--- src/rtl/alu_acc_sequencer_if.sv ---
// Command channel between a command source and alu_acc_sequencer.
//   cmd_valid : source has a command
//   cmd_ready : sequencer can accept a command this cycle
//   cmd_op    : opcode (LOAD/ADD/SUB/INC/CMP/MUL/CLR/reserved)
//   cmd_data  : operand byte
interface alu_acc_sequencer_if #(
  parameter int unsigned WIDTH = 8
);
  logic             cmd_valid;
  logic             cmd_ready;
  logic [2:0]       cmd_op;
  logic [WIDTH-1:0] cmd_data;

  modport master (
    output cmd_valid,
    output cmd_op,
    output cmd_data,
    input  cmd_ready
  );

  modport slave (
    input  cmd_valid,
    input  cmd_op,
    input  cmd_data,
    output cmd_ready
  );
endinterface

--- src/rtl/alu_acc_sequencer.sv ---
// Command sequencer and accumulator in front of an external 8-bit
// add/sub/inc/pass stage. Drives the stage operands, captures its result
// into ACC and {Z,N,C,V}, and runs MUL as repeated additions.
//   clk, rst      : clock, synchronous active-high reset
//   cmd_if        : valid/ready command channel (slave side)
//   alu_a_o/b_o   : stage operands A/B
//   alu_s_o       : stage select (00 A+B, 01 A-B, 10 A+1, 11 A+0)
//   alu_out_i     : stage result
//   alu_c_out_i   : stage carry out
//   acc_o         : accumulator
//   flags_o       : {Z,N,C,V}
//   done_o        : one-cycle pulse when the result is visible
//   err_o         : pulses with done_o for the reserved opcode
module alu_acc_sequencer #(
  parameter int unsigned WIDTH = 8
) (
  input  logic             clk,
  input  logic             rst,
  alu_acc_sequencer_if.slave cmd_if,
  output logic [WIDTH-1:0] alu_a_o,
  output logic [WIDTH-1:0] alu_b_o,
  output logic [1:0]       alu_s_o,
  input  logic [WIDTH-1:0] alu_out_i,
  input  logic             alu_c_out_i,
  output logic [WIDTH-1:0] acc_o,
  output logic [3:0]       flags_o,
  output logic             done_o,
  output logic             err_o
);

  localparam logic [2:0] OP_LOAD = 3'b000;
  localparam logic [2:0] OP_ADD  = 3'b001;
  localparam logic [2:0] OP_SUB  = 3'b010;
  localparam logic [2:0] OP_INC  = 3'b011;
  localparam logic [2:0] OP_CMP  = 3'b100;
  localparam logic [2:0] OP_MUL  = 3'b101;
  localparam logic [2:0] OP_CLR  = 3'b110;
  localparam logic [2:0] OP_RSV  = 3'b111;

  localparam logic [1:0] SEL_ADD  = 2'b00;
  localparam logic [1:0] SEL_SUB  = 2'b01;
  localparam logic [1:0] SEL_INC  = 2'b10;
  localparam logic [1:0] SEL_PASS = 2'b11;

  localparam logic [WIDTH-1:0] MAX_POS = {1'b0, {(WIDTH-1){1'b1}}};

  typedef enum logic [1:0] {
    S_IDLE = 2'd0,
    S_EXEC = 2'd1,
    S_MUL  = 2'd2,
    S_DONE = 2'd3
  } state_t;

  state_t           state_q;
  logic [2:0]       op_q;
  logic [WIDTH-1:0] d_q;
  logic [WIDTH-1:0] acc_q;
  logic [3:0]       flags_q;
  logic             done_q;
  logic             err_q;
  logic [WIDTH-1:0] p_q;
  logic [WIDTH-1:0] cnt_q;
  logic             cf_q;
  logic [WIDTH-1:0] alu_a_q;
  logic [WIDTH-1:0] alu_b_q;
  logic [1:0]       alu_s_q;

  logic [WIDTH-1:0] acc_d;
  logic [3:0]       flags_d;

  // Stage select for a single-cycle op
  function automatic logic [1:0] op_sel(input logic [2:0] op);
    case (op)
      OP_ADD:         return SEL_ADD;
      OP_SUB, OP_CMP: return SEL_SUB;
      OP_INC:         return SEL_INC;
      default:        return SEL_PASS;
    endcase
  endfunction

  assign cmd_if.cmd_ready = (state_q == S_IDLE) && !rst;

  assign alu_a_o = alu_a_q;
  assign alu_b_o = alu_b_q;
  assign alu_s_o = alu_s_q;
  assign acc_o   = acc_q;
  assign flags_o = flags_q;
  assign done_o  = done_q;
  assign err_o   = err_q;

  // Result of the EXEC cycle; stage operands are held in alu_a_q/alu_b_q
  always_comb begin
    logic [WIDTH-1:0] res;
    logic             c;
    logic             v;
    logic             a_msb;
    logic             b_msb;
    logic             r_msb;
    res   = acc_q;
    c     = 1'b0;
    v     = 1'b0;
    a_msb = alu_a_q[WIDTH-1];
    b_msb = alu_b_q[WIDTH-1];
    r_msb = alu_out_i[WIDTH-1];
    case (op_q)
      OP_LOAD: res = d_q;
      OP_ADD: begin
        res = alu_out_i;
        c   = alu_c_out_i;
        v   = (a_msb == b_msb) && (r_msb != a_msb);
      end
      OP_SUB, OP_CMP: begin
        res = alu_out_i;
        c   = alu_c_out_i;
        v   = (a_msb != b_msb) && (r_msb != a_msb);
      end
      OP_INC: begin
        res = alu_out_i;
        c   = alu_c_out_i;
        v   = (alu_a_q == MAX_POS);
      end
      OP_CLR: res = '0;
      default: res = acc_q;
    endcase
    flags_d = {(res == '0), res[WIDTH-1], c, v};
    acc_d   = (op_q == OP_CMP) ? acc_q : res;
  end

  always_ff @(posedge clk) begin
    if (rst) begin
      state_q <= S_IDLE;
      op_q    <= OP_LOAD;
      d_q     <= '0;
      acc_q   <= '0;
      flags_q <= '0;
      done_q  <= 1'b0;
      err_q   <= 1'b0;
      p_q     <= '0;
      cnt_q   <= '0;
      cf_q    <= 1'b0;
      alu_a_q <= '0;
      alu_b_q <= '0;
      alu_s_q <= SEL_PASS;
    end else begin
      done_q <= 1'b0;
      err_q  <= 1'b0;
      case (state_q)
        S_IDLE: begin
          // cmd_ready is high whenever IDLE and out of reset
          if (cmd_if.cmd_valid) begin
            op_q <= cmd_if.cmd_op;
            d_q  <= cmd_if.cmd_data;
            if (cmd_if.cmd_op == OP_MUL) begin
              // alu_b_q holds the multiplicand (ACC at accept) for the whole MUL
              state_q <= S_MUL;
              p_q     <= '0;
              cnt_q   <= cmd_if.cmd_data;
              cf_q    <= 1'b0;
              alu_a_q <= '0;
              alu_b_q <= acc_q;
              alu_s_q <= SEL_ADD;
            end else begin
              state_q <= S_EXEC;
              alu_a_q <= acc_q;
              alu_b_q <= cmd_if.cmd_data;
              alu_s_q <= op_sel(cmd_if.cmd_op);
            end
          end
        end
        S_EXEC: begin
          if (op_q != OP_RSV) begin
            acc_q   <= acc_d;
            flags_q <= flags_d;
          end
          done_q  <= 1'b1;
          err_q   <= (op_q == OP_RSV);
          state_q <= S_DONE;
          alu_a_q <= '0;
          alu_b_q <= '0;
          alu_s_q <= SEL_PASS;
        end
        S_MUL: begin
          if (cnt_q != '0) begin
            // P accumulates; alu_a_q tracks P so the stage sees the new sum
            p_q     <= alu_out_i;
            alu_a_q <= alu_out_i;
            cnt_q   <= cnt_q - WIDTH'(1);
            cf_q    <= cf_q | alu_c_out_i;
          end else begin
            acc_q   <= p_q;
            flags_q <= {(p_q == '0), p_q[WIDTH-1], cf_q, 1'b0};
            done_q  <= 1'b1;
            state_q <= S_DONE;
            alu_a_q <= '0;
            alu_b_q <= '0;
            alu_s_q <= SEL_PASS;
          end
        end
        S_DONE: state_q <= S_IDLE;
        default: state_q <= S_IDLE;
      endcase
    end
  end

endmodule

--- src/flat_wrapper.sv ---
// flat-port wrapper written by rule: the top's interface ports become plain ports
module alu_acc_sequencer_flat 
#(
  parameter int unsigned WIDTH = 8
)
  (clk, rst, alu_a_o, alu_b_o, alu_s_o, alu_out_i, alu_c_out_i, acc_o, flags_o, done_o, err_o, cmd_if_cmd_valid, cmd_if_cmd_op, cmd_if_cmd_data, cmd_if_cmd_ready);
  alu_acc_sequencer_if #(.WIDTH(WIDTH)) cmd_if_i ();
  input  logic clk;
  input  logic rst;
  output logic [WIDTH-1:0] alu_a_o;
  output logic [WIDTH-1:0] alu_b_o;
  output logic [1:0] alu_s_o;
  input  logic [WIDTH-1:0] alu_out_i;
  input  logic alu_c_out_i;
  output logic [WIDTH-1:0] acc_o;
  output logic [3:0] flags_o;
  output logic done_o;
  output logic err_o;
  input wire logic [$bits(cmd_if_i.cmd_valid)-1:0] cmd_if_cmd_valid;
  input wire logic [$bits(cmd_if_i.cmd_op)-1:0] cmd_if_cmd_op;
  input wire logic [$bits(cmd_if_i.cmd_data)-1:0] cmd_if_cmd_data;
  output wire logic [$bits(cmd_if_i.cmd_ready)-1:0] cmd_if_cmd_ready;
  assign cmd_if_i.cmd_valid = cmd_if_cmd_valid;
  assign cmd_if_i.cmd_op = cmd_if_cmd_op;
  assign cmd_if_i.cmd_data = cmd_if_cmd_data;
  assign cmd_if_cmd_ready = cmd_if_i.cmd_ready;
  alu_acc_sequencer #(.WIDTH(WIDTH)) u_core (.clk(clk), .rst(rst), .cmd_if(cmd_if_i), .alu_a_o(alu_a_o), .alu_b_o(alu_b_o), .alu_s_o(alu_s_o), .alu_out_i(alu_out_i), .alu_c_out_i(alu_c_out_i), .acc_o(acc_o), .flags_o(flags_o), .done_o(done_o), .err_o(err_o));
endmodule
--- config.mk ---
export PLATFORM = asap7
export DESIGN_NAME = alu_acc_sequencer_flat
export DESIGN_NICKNAME = d
export VERILOG_FILES = /design/src/rtl/alu_acc_sequencer_if.sv /design/src/rtl/alu_acc_sequencer.sv /design/src/flat_wrapper.sv
export SDC_FILE = /design/constraint.sdc
export NUM_CORES = 1
export LEC_CHECK = 0
export ABC_CLOCK_PERIOD_IN_PS = 345
export BUFFER_PORTS_ARGS = -buffer_cell BUFx3_ASAP7_75t_R
export CAP_MARGIN = 20
export CORE_MARGIN = 1
export CORE_UTILIZATION = 50
export CORNER = TC
export CTS_CLUSTER_SIZE = 40
export DETAILED_ROUTE_END_ITERATION = 16
export PLACE_DENSITY = 0.69
export SKIP_LAST_GASP = 1
export SLEW_MARGIN = 25
export SYNTH_ARGS = -nofsm -noshare
export SYNTH_HDL_FRONTEND = slang
export SYNTH_SLANG_ARGS = --single-unit
--- constraint.sdc ---
# times in ps, capacitances in fF
create_clock -name clk -period 345 [get_ports clk]
set_input_delay 69 -clock clk [delete_from_list [all_inputs] [get_ports clk]]
set_output_delay 69 -clock clk [all_outputs]
set_load 2 [all_outputs]
==> results.md, run 1 <==
- Setup crit start: u_core.state_q[1]
- Yosys warns: 1
- Seq pwr share: 0.398
- Number of top-level pins: 56
- Gr ovfl total: 0
- Worst-skew pair later-pin latency: 64 ps
- Synth Net Count: 441
- Hold-fix buffer count after cts: 0
- Final #Nets: 494
- Post-route antenna net violation count: 0
- Routed WL per cell: 2.24 um
- Synthesized instance count: 418
- Tightest Pin Transition: 102 ps
- Register area: 18.1 um2
- Peak VDD IR: 4.33 mV
- Pins Over Slew Limit: 0
- Routed vias: 4149
- DP Worst Slack: 44.7 ps
- Max FO, Critical Path: 13
- Crit path cell chain: NAND2x1 -> NOR2x1 -> BUFx3
- Ys flop type: DFFHQNx1
- H-tree depth: 3
- Final Hold Viols: 0
- Clock tree sinks: 62
- DRT iter0 DRCs: 112
- Largest stage delay, worst path: 95 ps
- Fin crit share: 0.927
- First-pass GRT wire length: 1.93 mm
- Initial core utilization: 0.513
- Rows: 37
- DRT Wirelength: 1.23 mm
- Status: completed
- Fmax: 3.13 GHz
- Placer Congestion: 0.591
- DRT M2 WL: 437 um
- Vias/cell: 7.54
- DIE WIDTH: 12.2 um
- Top routing layer in use: M5
- Internal: 0.473 mW
- Vias in the first global route: 3770
- Pin count of the biggest net entering global routing: 28
- Setup WS post-layout: 25.3 ps
- Avg Cell Area, Syn: 0.125 um2
- Worst r2r src: u_core.state_q[1]
- Post-CTS Setup Repair Bufs: 0
- RSZ-0062 raised after global routing: false
- HPWL Detailed: 928 um
- Area of the mapped netlist: 52.1 um2
- Area occupied by multi-input gates: 29.7 um2
- CTS clk-pin slew, worst paths: 33 ps
- Logic pwr share: 0.388
- Area delta synth->final: 14.9%
- PortBufs: 55
- Post-synthesis cell type count: 32
- Post-Layout Cell Count: 550
- Arrival time worst endpoint: 251 ps
- Lkg Pwr: 52.0 nW
- CTS root buffer: BUFx2
- Clock buffer depth: 2
- CP top delay family: flip-flops
- Crit path kind: register to primary output
- Maximum capacitance violations: 0
- Fillcell total: 550
- M3 WL post-DR: 579 um
- Die Y: 12.2 um
- Worst Setup End Kind: primary output
- Share of cells above drive strength 1: 0.389
- Slowest-stage cell, CP: DFFHQNx1
- Drc violations: 0
- Setup_tns: 0 ps
- HP Class: input pin to register
- Register bit total from synthesis: 62
- Worst Path Buf+Inv: 1
- Register area share after synthesis: 0.347
- Placeable Area: 101 um2
- Hold path start: cmd_if_cmd_data[0]
- Clk_skew: 5.66 ps
- Critical Path Start Type: register
- Sw Share: 0.350
- Final setup violation count: 0
- Die ar.: 149 um2
- Post-layout util: 0.590
- Most frequent cells in the layout: 68 x BUFx3, 62 x DFFHQNx1, 51 x INVx1
- Relative slew slack: 0.681
- CTS buffer count: 9
- PostCTS Resize Cnt: 0
- CP required: 276 ps
- Ant diodes: 0
- DRT Pass-1 Iters: 4
- M4 wire length: 163 um
- Global-route usage over all layers: 0.103
- Placed cells: 534
- TritonCTS clock tree: built
- Net switching power: 0.255 mW
- Post-synth ARST share: 0
- Clk pwr share: 0.214
- Power density over the cells: 12200 mW/mm2
- Min Clock Period, post-route: 320 ps
- Most common cell after layout, fill and taps aside: BUFx3
-- kinds of logic after synthesis --
family                 share of synthesized area
AND/OR/NAND/NOR                            0.261
AO/OA/AOI/OAI                              0.300
buffers and inverters                     0.0824
flip-flops                                 0.347
XOR/XNOR                                 0.00924
-- power groups by stage --
stage                     Clock, mW  Combinational [mW]  Sequential, mW
after floorplan                   0               0.222           0.293
after global placement            0               0.279           0.299
after detailed placement          0               0.281           0.299
after CTS                     0.156               0.282           0.290
after global routing          0.164               0.295           0.292
final                         0.156               0.282           0.290
-- final cells by class --
class | instances | area share
well taps | 74 | 0.0361
repair buffers | 68 | 0.0995
clock buffers | 15 | 0.0263
inverters | 52 | 0.0383
multi-input cells | 278 | 0.496
clock inverters | 1 | 0.00122
flip-flops and latches | 62 | 0.302
-- stage by stage --
| stage | hold slack [ps] | power, mW | area, um2 |
|---|---|---|---|
| final | 33.5 | 0.728 | 59.8 |
| after global routing | 26.1 | 0.751 | 59.8 |
| after CTS | 30.9 | 0.728 | 59.8 |
| after detailed placement | 58.7 | 0.580 | 58.2 |
| after global placement | 58.4 | 0.578 | 58.2 |
| after floorplan | 56.4 | 0.515 | 52.1 |
-- flip-flops by register name, summed over array words and instances, names as in the netlist --
register	cells
u_core.acc_o	8
u_core.alu_a_o	8
u_core.alu_b_o	8
u_core.cnt_q	8
u_core.d_q	8
u_core.p_q	8
u_core.flags_o	4
u_core.op_q	3
u_core.alu_s_o	2
u_core.state_q	2
u_core.cf_q	1
u_core.done_o	1
u_core.err_o	1
-- metal layers --
layer | global-route usage | vias to the layer above
M6 | 0 | 0
M4 | 0.0315 | 54
M1 | - | 1577
M2 | 0.241 | 2193
M7 | 0 | -
M3 | 0.195 | 325
M5 | 0.0357 | 0
-- synth_stat cells, types with 3 or more instances --
| master | number | share of area |
|---|---|---|
| OA21x2 | 22 | 0.043 |
| OR3x1 | 21 | 0.035 |
| OR4x1 | 5 | 0.0098 |
| INVx1 | 51 | 0.043 |
| NOR2x1 | 18 | 0.030 |
| BUFx3 | 4 | 0.0067 |
| AOI21x1 | 4 | 0.0090 |
| DFFHQNx1 | 62 | 0.35 |
| BUFx2 | 21 | 0.029 |
| OR2x2 | 15 | 0.025 |
| NAND2x1 | 45 | 0.076 |
| AOI211x1 | 14 | 0.047 |
| OAI21x1 | 12 | 0.027 |
| AND2x2 | 12 | 0.020 |
| AOI221x1 | 4 | 0.016 |
| AO21x1 | 12 | 0.020 |
| AO32x1 | 9 | 0.020 |
| AND3x1 | 24 | 0.040 |
| OA211x2 | 44 | 0.099 |
| AND4x1 | 3 | 0.0059 |
-- final timing paths --
kind                  endpoint  slack [ps]  cells after the start
min reg2reg  u_core.flags_o[1]          58                      1
max           cmd_if_cmd_ready          25                      3
max reg2reg    u_core.acc_o[0]          36                      5
min            u_core.cnt_q[0]          33                      3
-- worst min-delay path, stage by stage --
cell and delay, ps:
BUFx3 18, AOI21x1 12, AOI221x1 14
No activity file was read; power rests on OpenSTA's default activity.
==> inputs of run 2 (changes only) <==
- PLACE_DENSITY: 0.69 -> not set
- PLACE_DENSITY_LB_ADDON: not set -> 0.12
==> run 2 against run 1 <==
Net effect: setup slack better by 5.5 ps; sequential power hardly changed; sequential share of layout area is 0.096 points higher; cell count is 0.36% lower; wire length is 3.5% lower; largest cell class unchanged; critical endpoint is now u_core.p_q[4]; highest routed layer unchanged; largest power group unchanged; via count is 0.41% lower.
==> results.md, run 2 (synthesized netlist as in run 1, its figures left out) <==
- Routed vias: 4132 (-0.41%)
- Pins Over Slew Limit: 0 (unchanged)
- Placer Congestion: 0.625 (+5.8%)
- Post-route antenna net violation count: 0 (unchanged)
- Initial core utilization: 0.513 (unchanged)
- Fillcell total: 575 (+4.5%)
- Worst Setup End Kind: register
- Clk pwr share: 0.207 (-0.007)
- H-tree depth: 3 (unchanged)
- DRT Pass-1 Iters: 4 (unchanged)
- Vias/cell: 7.54 (about the same)
- Arrival time worst endpoint: 362 ps (+112 ps)
- Clock buffer depth: 2 (unchanged)
- Seq pwr share: 0.401 (+0.003)
- Fmax: 3.18 GHz (+1.7%)
- Power density over the cells: 12100 mW/mm2 (-0.65%)
- Share of cells above drive strength 1: 0.386 (-0.00258)
- Final Hold Viols: 0 (unchanged)
- PortBufs: 55 (unchanged)
- DRT Wirelength: 1.19 mm (-3.5%)
- DRT iter0 DRCs: 124 (+11%)
- Die Y: 12.2 um (unchanged)
- HPWL Detailed: 884 um (-4.6%)
- Placeable Area: 101 um2 (unchanged)
- Die ar.: 149 um2 (unchanged)
- Max FO, Critical Path: 22 (+9)
- Hold Path Depth: 2 (-1)
- CTS buffer count: 9 (unchanged)
- Vias in the first global route: 3647 (-3.3%)
- Net switching power: 0.254 mW (-0.32%)
- CTS clk-pin slew, worst paths: 34 ps (about the same)
- Setup crit start: u_core.cnt_q[0]
- Global-route usage over all layers: 0.0977 (-0.00500)
- Internal: 0.467 mW (-1.3%)
- DIE WIDTH: 12.2 um (unchanged)
- CP required: 393 ps (+117 ps)
- Fin crit share: 0.911 (-0.0158)
- HP Class: input pin to register
- Final setup violation count: 0 (unchanged)
- RSZ-0062 raised after global routing: false
- TritonCTS clock tree: built
- Number of top-level pins: 56 (unchanged)
- Clk_skew: 7.57 ps (+1.91 ps)
- Crit path kind: register to register
- Area delta synth->final: 14.5%
- First-pass GRT wire length: 1.83 mm (-5.2%)
- R2R setup slack: 31 ps (-5 ps)
- Endpoint, Worst Hold: u_core.flags_o[1]
- Logic pwr share: 0.392 (+0.004)
- Most frequent cells in the layout: 67 x BUFx3, 62 x DFFHQNx1, 51 x INVx1
- Hold path start: rst
- Clock tree sinks: 62 (unchanged)
- Most common cell after layout, fill and taps aside: BUFx3
- Ant diodes: 0 (unchanged)
- Rows: 37 (unchanged)
- Peak VDD IR: 4.35 mV (+0.54%)
- Worst-skew pair later-pin latency: 66 ps (+2 ps)
- Worst r2r src: u_core.cnt_q[0]
- Routed WL per cell: 2.17 um (-3.1%)
- CTS root buffer: BUFx2
- Pin count of the biggest net entering global routing: 30 (+7.1%)
- Final #Nets: 493 (-0.20%)
- Cells on worst reg2reg path: 6 (+1)
- Tightest Pin Transition: 111 ps (+9.34 ps)
- Status: completed
- Critical Path Start Type: register
- Post-CTS Setup Repair Bufs: 0 (unchanged)
- Drc violations: 0 (unchanged)
- Setup_tns: 0 ps (unchanged)
- Sw Share: 0.353 (+0.00225)
- Reg2reg end: u_core.p_q[4]
- Min Clock Period, post-route: 314 ps (-5.45 ps)
- Gr ovfl total: 0 (unchanged)
- Maximum capacitance violations: 0 (unchanged)
- Total Power: 0.721 mW (-0.96%)
- Lkg Pwr: 51.7 nW (-0.52%)
- Relative slew slack: 0.652 (-0.0292)
- PostCTS Resize Cnt: 0 (unchanged)
- Hold-fix buffer count after cts: 0 (unchanged)
## run 2: metrics by stage
stage          area [um2]  instances   util  hold slack (ps)  setup WS [ps]
6_report             59.6        548  0.588             23.5           30.7
5_1_grt              59.6        548  0.588             19.9           23.2
4_1_cts              59.6        548  0.588             22.9           37.0
3_5_place_dp         58.1        533  0.573             59.7           45.7
3_3_place_gp         58.1        533  0.573             58.4           46.9
2_1_floorplan        52.1        418      -             56.4           63.0
## run 2: layout make-up
class,count,area [um2],area share
Sequential cell,62,18.1,0.303
Multi-Input combinational cell,278,29.7,0.498
Inverter,52,2.29,0.0384
Clock buffer,13,1.40,0.0235
Clock inverter,2,0.146,0.00245
Tap cell,74,2.16,0.0362
Timing Repair Buffer,67,5.86,0.0983
## run 2: layer usage
| layer | global-route usage | up-vias | part of all wire | wire length (um) |
|---|---|---|---|---|
| M4 | 0.0302 | 44 | 0.12 | 139 |
| M2 | 0.239 | 2217 | 0.39 | 466 |
| M3 | 0.181 | 297 | 0.46 | 547 |
| M7 | 0 | - | 0 | 0 |
| M5 | 0.0293 | 0 | 0.028 | 33 |
| M6 | 0 | 0 | 0 | 0 |
| M1 | - | 1574 | - | - |
## run 2: power by group through the flow
stage | combinational [mW] | sequential (mW) | clock, mW
floorplan | 0.222 | 0.293 | 0
global placement | 0.280 | 0.299 | 0
detailed placement | 0.281 | 0.299 | 0
CTS | 0.282 | 0.289 | 0.149
global route | 0.294 | 0.291 | 0.156
finish | 0.282 | 0.289 | 0.150
## run 2: how the worst max path moves through the flow
| stage | to | slack (ps) | cells past startpoint |
|---|---|---|---|
| finish | u_core.p_q[4] | 31 | 6 |
| detailed placement | u_core.acc_o[0] | 46 | 5 |
| global placement | u_core.acc_o[0] | 47 | 5 |
| CTS | u_core.p_q[4] | 37 | 6 |
| global route | u_core.p_q[1] | 23 | 6 |
| floorplan | u_core.p_q[6] | 63 | 6 |
## run 2: worst max-delay path, cell delays in order (launching register included)
cell,delay [ps]
DFFHQNx1,81
AND5x2,51
AOI211x1,38
AO21x1,33
BUFx3,37
OA21x2,38
NOR2x1,10
==> inputs of run 3 (changes only) <==
- CORE_UTILIZATION: 50 -> 35
==> run 3 against run 2 <==
Net effect: clock skew is 3.7 ps lower; sequential share of layout area is 0.48 points lower; sequential power hardly changed; critical path type unchanged; die area is 35% higher.
==> results.md, run 3 (synthesized netlist as in run 1, its figures left out) <==
- Area occupied by multi-input gates: 29.7 um2 (unchanged)
- PostCTS Resize Cnt: 0 (unchanged)
- Hold-fix buffer count after cts: 0 (unchanged)
- Seq pwr share: 0.383 (-0.018)
- Post-Layout Cell Count: 564 (+2.9%)
- Sw Share: 0.341 (-0.0119)
- DP Worst Slack: 49.0 ps (+3.28 ps)
- Pin count of the biggest net entering global routing: 30 (unchanged)
- Number of top-level pins: 56 (unchanged)
- Setup WS post-layout: 39.5 ps (+8.79 ps)
- Register area: 18.1 um2 (unchanged)
- Status: completed
- Peak VDD IR: 2.43 mV (-44%)
- DRT iter0 DRCs: 73 (-41%)
- CTS buffer count: 9 (unchanged)
- Global-route usage over all layers: 0.0846 (-0.0131)
- Area delta synth->final: 16.4%
- CTS clk-pin slew, worst paths: 21 ps (-13 ps)
- Most common cell after layout, fill and taps aside: BUFx3
- PortBufs: 55 (unchanged)
- HPWL Detailed: 1.02 mm (+15%)
- Clock buffer depth: 2 (unchanged)
- Worst Setup End Kind: register
- Post-route antenna net violation count: 0 (unchanged)
- CP required: 404 ps (+11 ps)
- Maximum capacitance violations: 0 (unchanged)
- Arrival time worst endpoint: 365 ps (+2 ps)
- Fin crit share: 0.885 (-0.0255)
- Min Clock Period, post-route: 305 ps (-8.79 ps)
- Die ar.: 201 um2 (+35%)
- Max FO, Critical Path: 9 (-59%)
- HP Class: input pin to register
- Clock tree sinks: 62 (unchanged)
- Total Power: 0.757 mW (+5.0%)
- DIE WIDTH: 14.2 um (+16%)
- Clk pwr share: 0.239 (+0.032)
- Routed vias: 4091 (-0.99%)
- H-tree depth: 3 (unchanged)
- Vias/cell: 7.25 (-3.8%)
- Placer Congestion: 0.573 (-8.3%)
- Die Y: 14.2 um (+16%)
- Drc violations: 0 (unchanged)
- CTS root buffer: BUFx4
- Setup_tns: 0 ps (unchanged)
- DRT Pass-1 Iters: 3 (-1)
- Final setup violation count: 0 (unchanged)
- Critical Path Start Type: register
- Initial core utilization: 0.361 (-0.153)
- Placeable Area: 144 um2 (+42%)
- Share of cells above drive strength 1: 0.389 (+0.00258)
- Fmax: 3.27 GHz (+2.9%)
- Vias in the first global route: 3754 (+2.9%)
- Fillcell total: 773 (+34%)
- Rows: 44 (+19%)
- Gr ovfl total: 0 (unchanged)
- DRT Wirelength: 1.35 mm (+14%)
- First-pass GRT wire length: 2.05 mm (+12%)
- Final #Nets: 495 (+0.41%)
- Routed WL per cell: 2.40 um (+11%)
- Most frequent cells in the layout: 69 x BUFx3, 62 x DFFHQNx1, 51 x INVx1
- TritonCTS clock tree: built
- Power density over the cells: 12500 mW/mm2 (+3.3%)
- Placed cells: 549 (+3.0%)
- Post-CTS Setup Repair Bufs: 0 (unchanged)
- Net switching power: 0.258 mW (+1.5%)
- Worst-skew pair later-pin latency: 63 ps (-3 ps)
- Final Hold Viols: 0 (unchanged)
- Ant diodes: 0 (unchanged)
- RSZ-0062 raised after global routing: false
- Logic pwr share: 0.378 (-0.014)
- Tightest Pin Transition: 95.5 ps (-16.0 ps)
- Clk_skew: 3.89 ps (-3.68 ps)
- Lkg Pwr: 52.7 nW (+1.9%)
- Internal: 0.499 mW (+6.9%)
- Pins Over Slew Limit: 0 (unchanged)
- Relative slew slack: 0.702 (+0.0500)
- Crit path kind: register to register
run 3: path summary, 6_finish.rpt:
check | end | cells after the start | start | slack (ps)
worst max-delay path | u_core.acc_o[0] | 5 | u_core.state_q[1] | 40
worst min-delay path | u_core.acc_o[3] | 2 | rst | 29
worst max register to register | u_core.acc_o[0] | 5 | u_core.state_q[1] | 40
worst min register to register | u_core.flags_o[1] | 1 | u_core.flags_o[1] | 60
run 3: metrics by stage:
step           area [um2]  hold WS [ps]   util
2_1_floorplan        52.1          56.4      -
3_3_place_gp         58.7          59.0  0.406
3_5_place_dp         58.7          59.6  0.406
4_1_cts              60.6          27.7  0.420
5_1_grt              60.6          25.7  0.420
6_report             60.6          29.3  0.420
run 3: area by class of cell:
| cell class | instances | share of cell area |
|---|---|---|
| inverter | 52 | 0.0378 |
| timing repair buffer | 69 | 0.0996 |
| tap | 88 | 0.0424 |
| sequential | 62 | 0.298 |
| clock inverter | 1 | 0.00120 |
| clock buffer | 14 | 0.0306 |
| multi-input combinational | 278 | 0.490 |
run 3: critical path, stage by stage (launching register included):
cell,delay [ps]
DFFHQNx1,83
INVx2,40
AND5x2,60
OAI21x1,40
OR3x1,40
OA211x2,35
run 3: per-layer routing:
| layer | wire, um | vias up | track usage |
|---|---|---|---|
| M3 | 642 | 207 | 0.163 |
| M7 | 0 | - | 0 |
| M1 | - | 1578 | - |
| M4 | 108 | 46 | 0.0275 |
| M5 | 39 | 0 | 0.0251 |
| M6 | 0 | 0 | 0 |
| M2 | 561 | 2260 | 0.196 |
run 3: power groups by stage:
| stage | clock (mW) | combinational [mW] | sequential (mW) |
|---|---|---|---|
| 5_1_grt | 0.190 | 0.300 | 0.292 |
| 3_5_place_dp | 0 | 0.286 | 0.299 |
| 3_3_place_gp | 0 | 0.286 | 0.300 |
| 4_1_cts | 0.183 | 0.287 | 0.291 |
| 6_report | 0.181 | 0.286 | 0.290 |
| 2_1_floorplan | 0 | 0.222 | 0.293 |
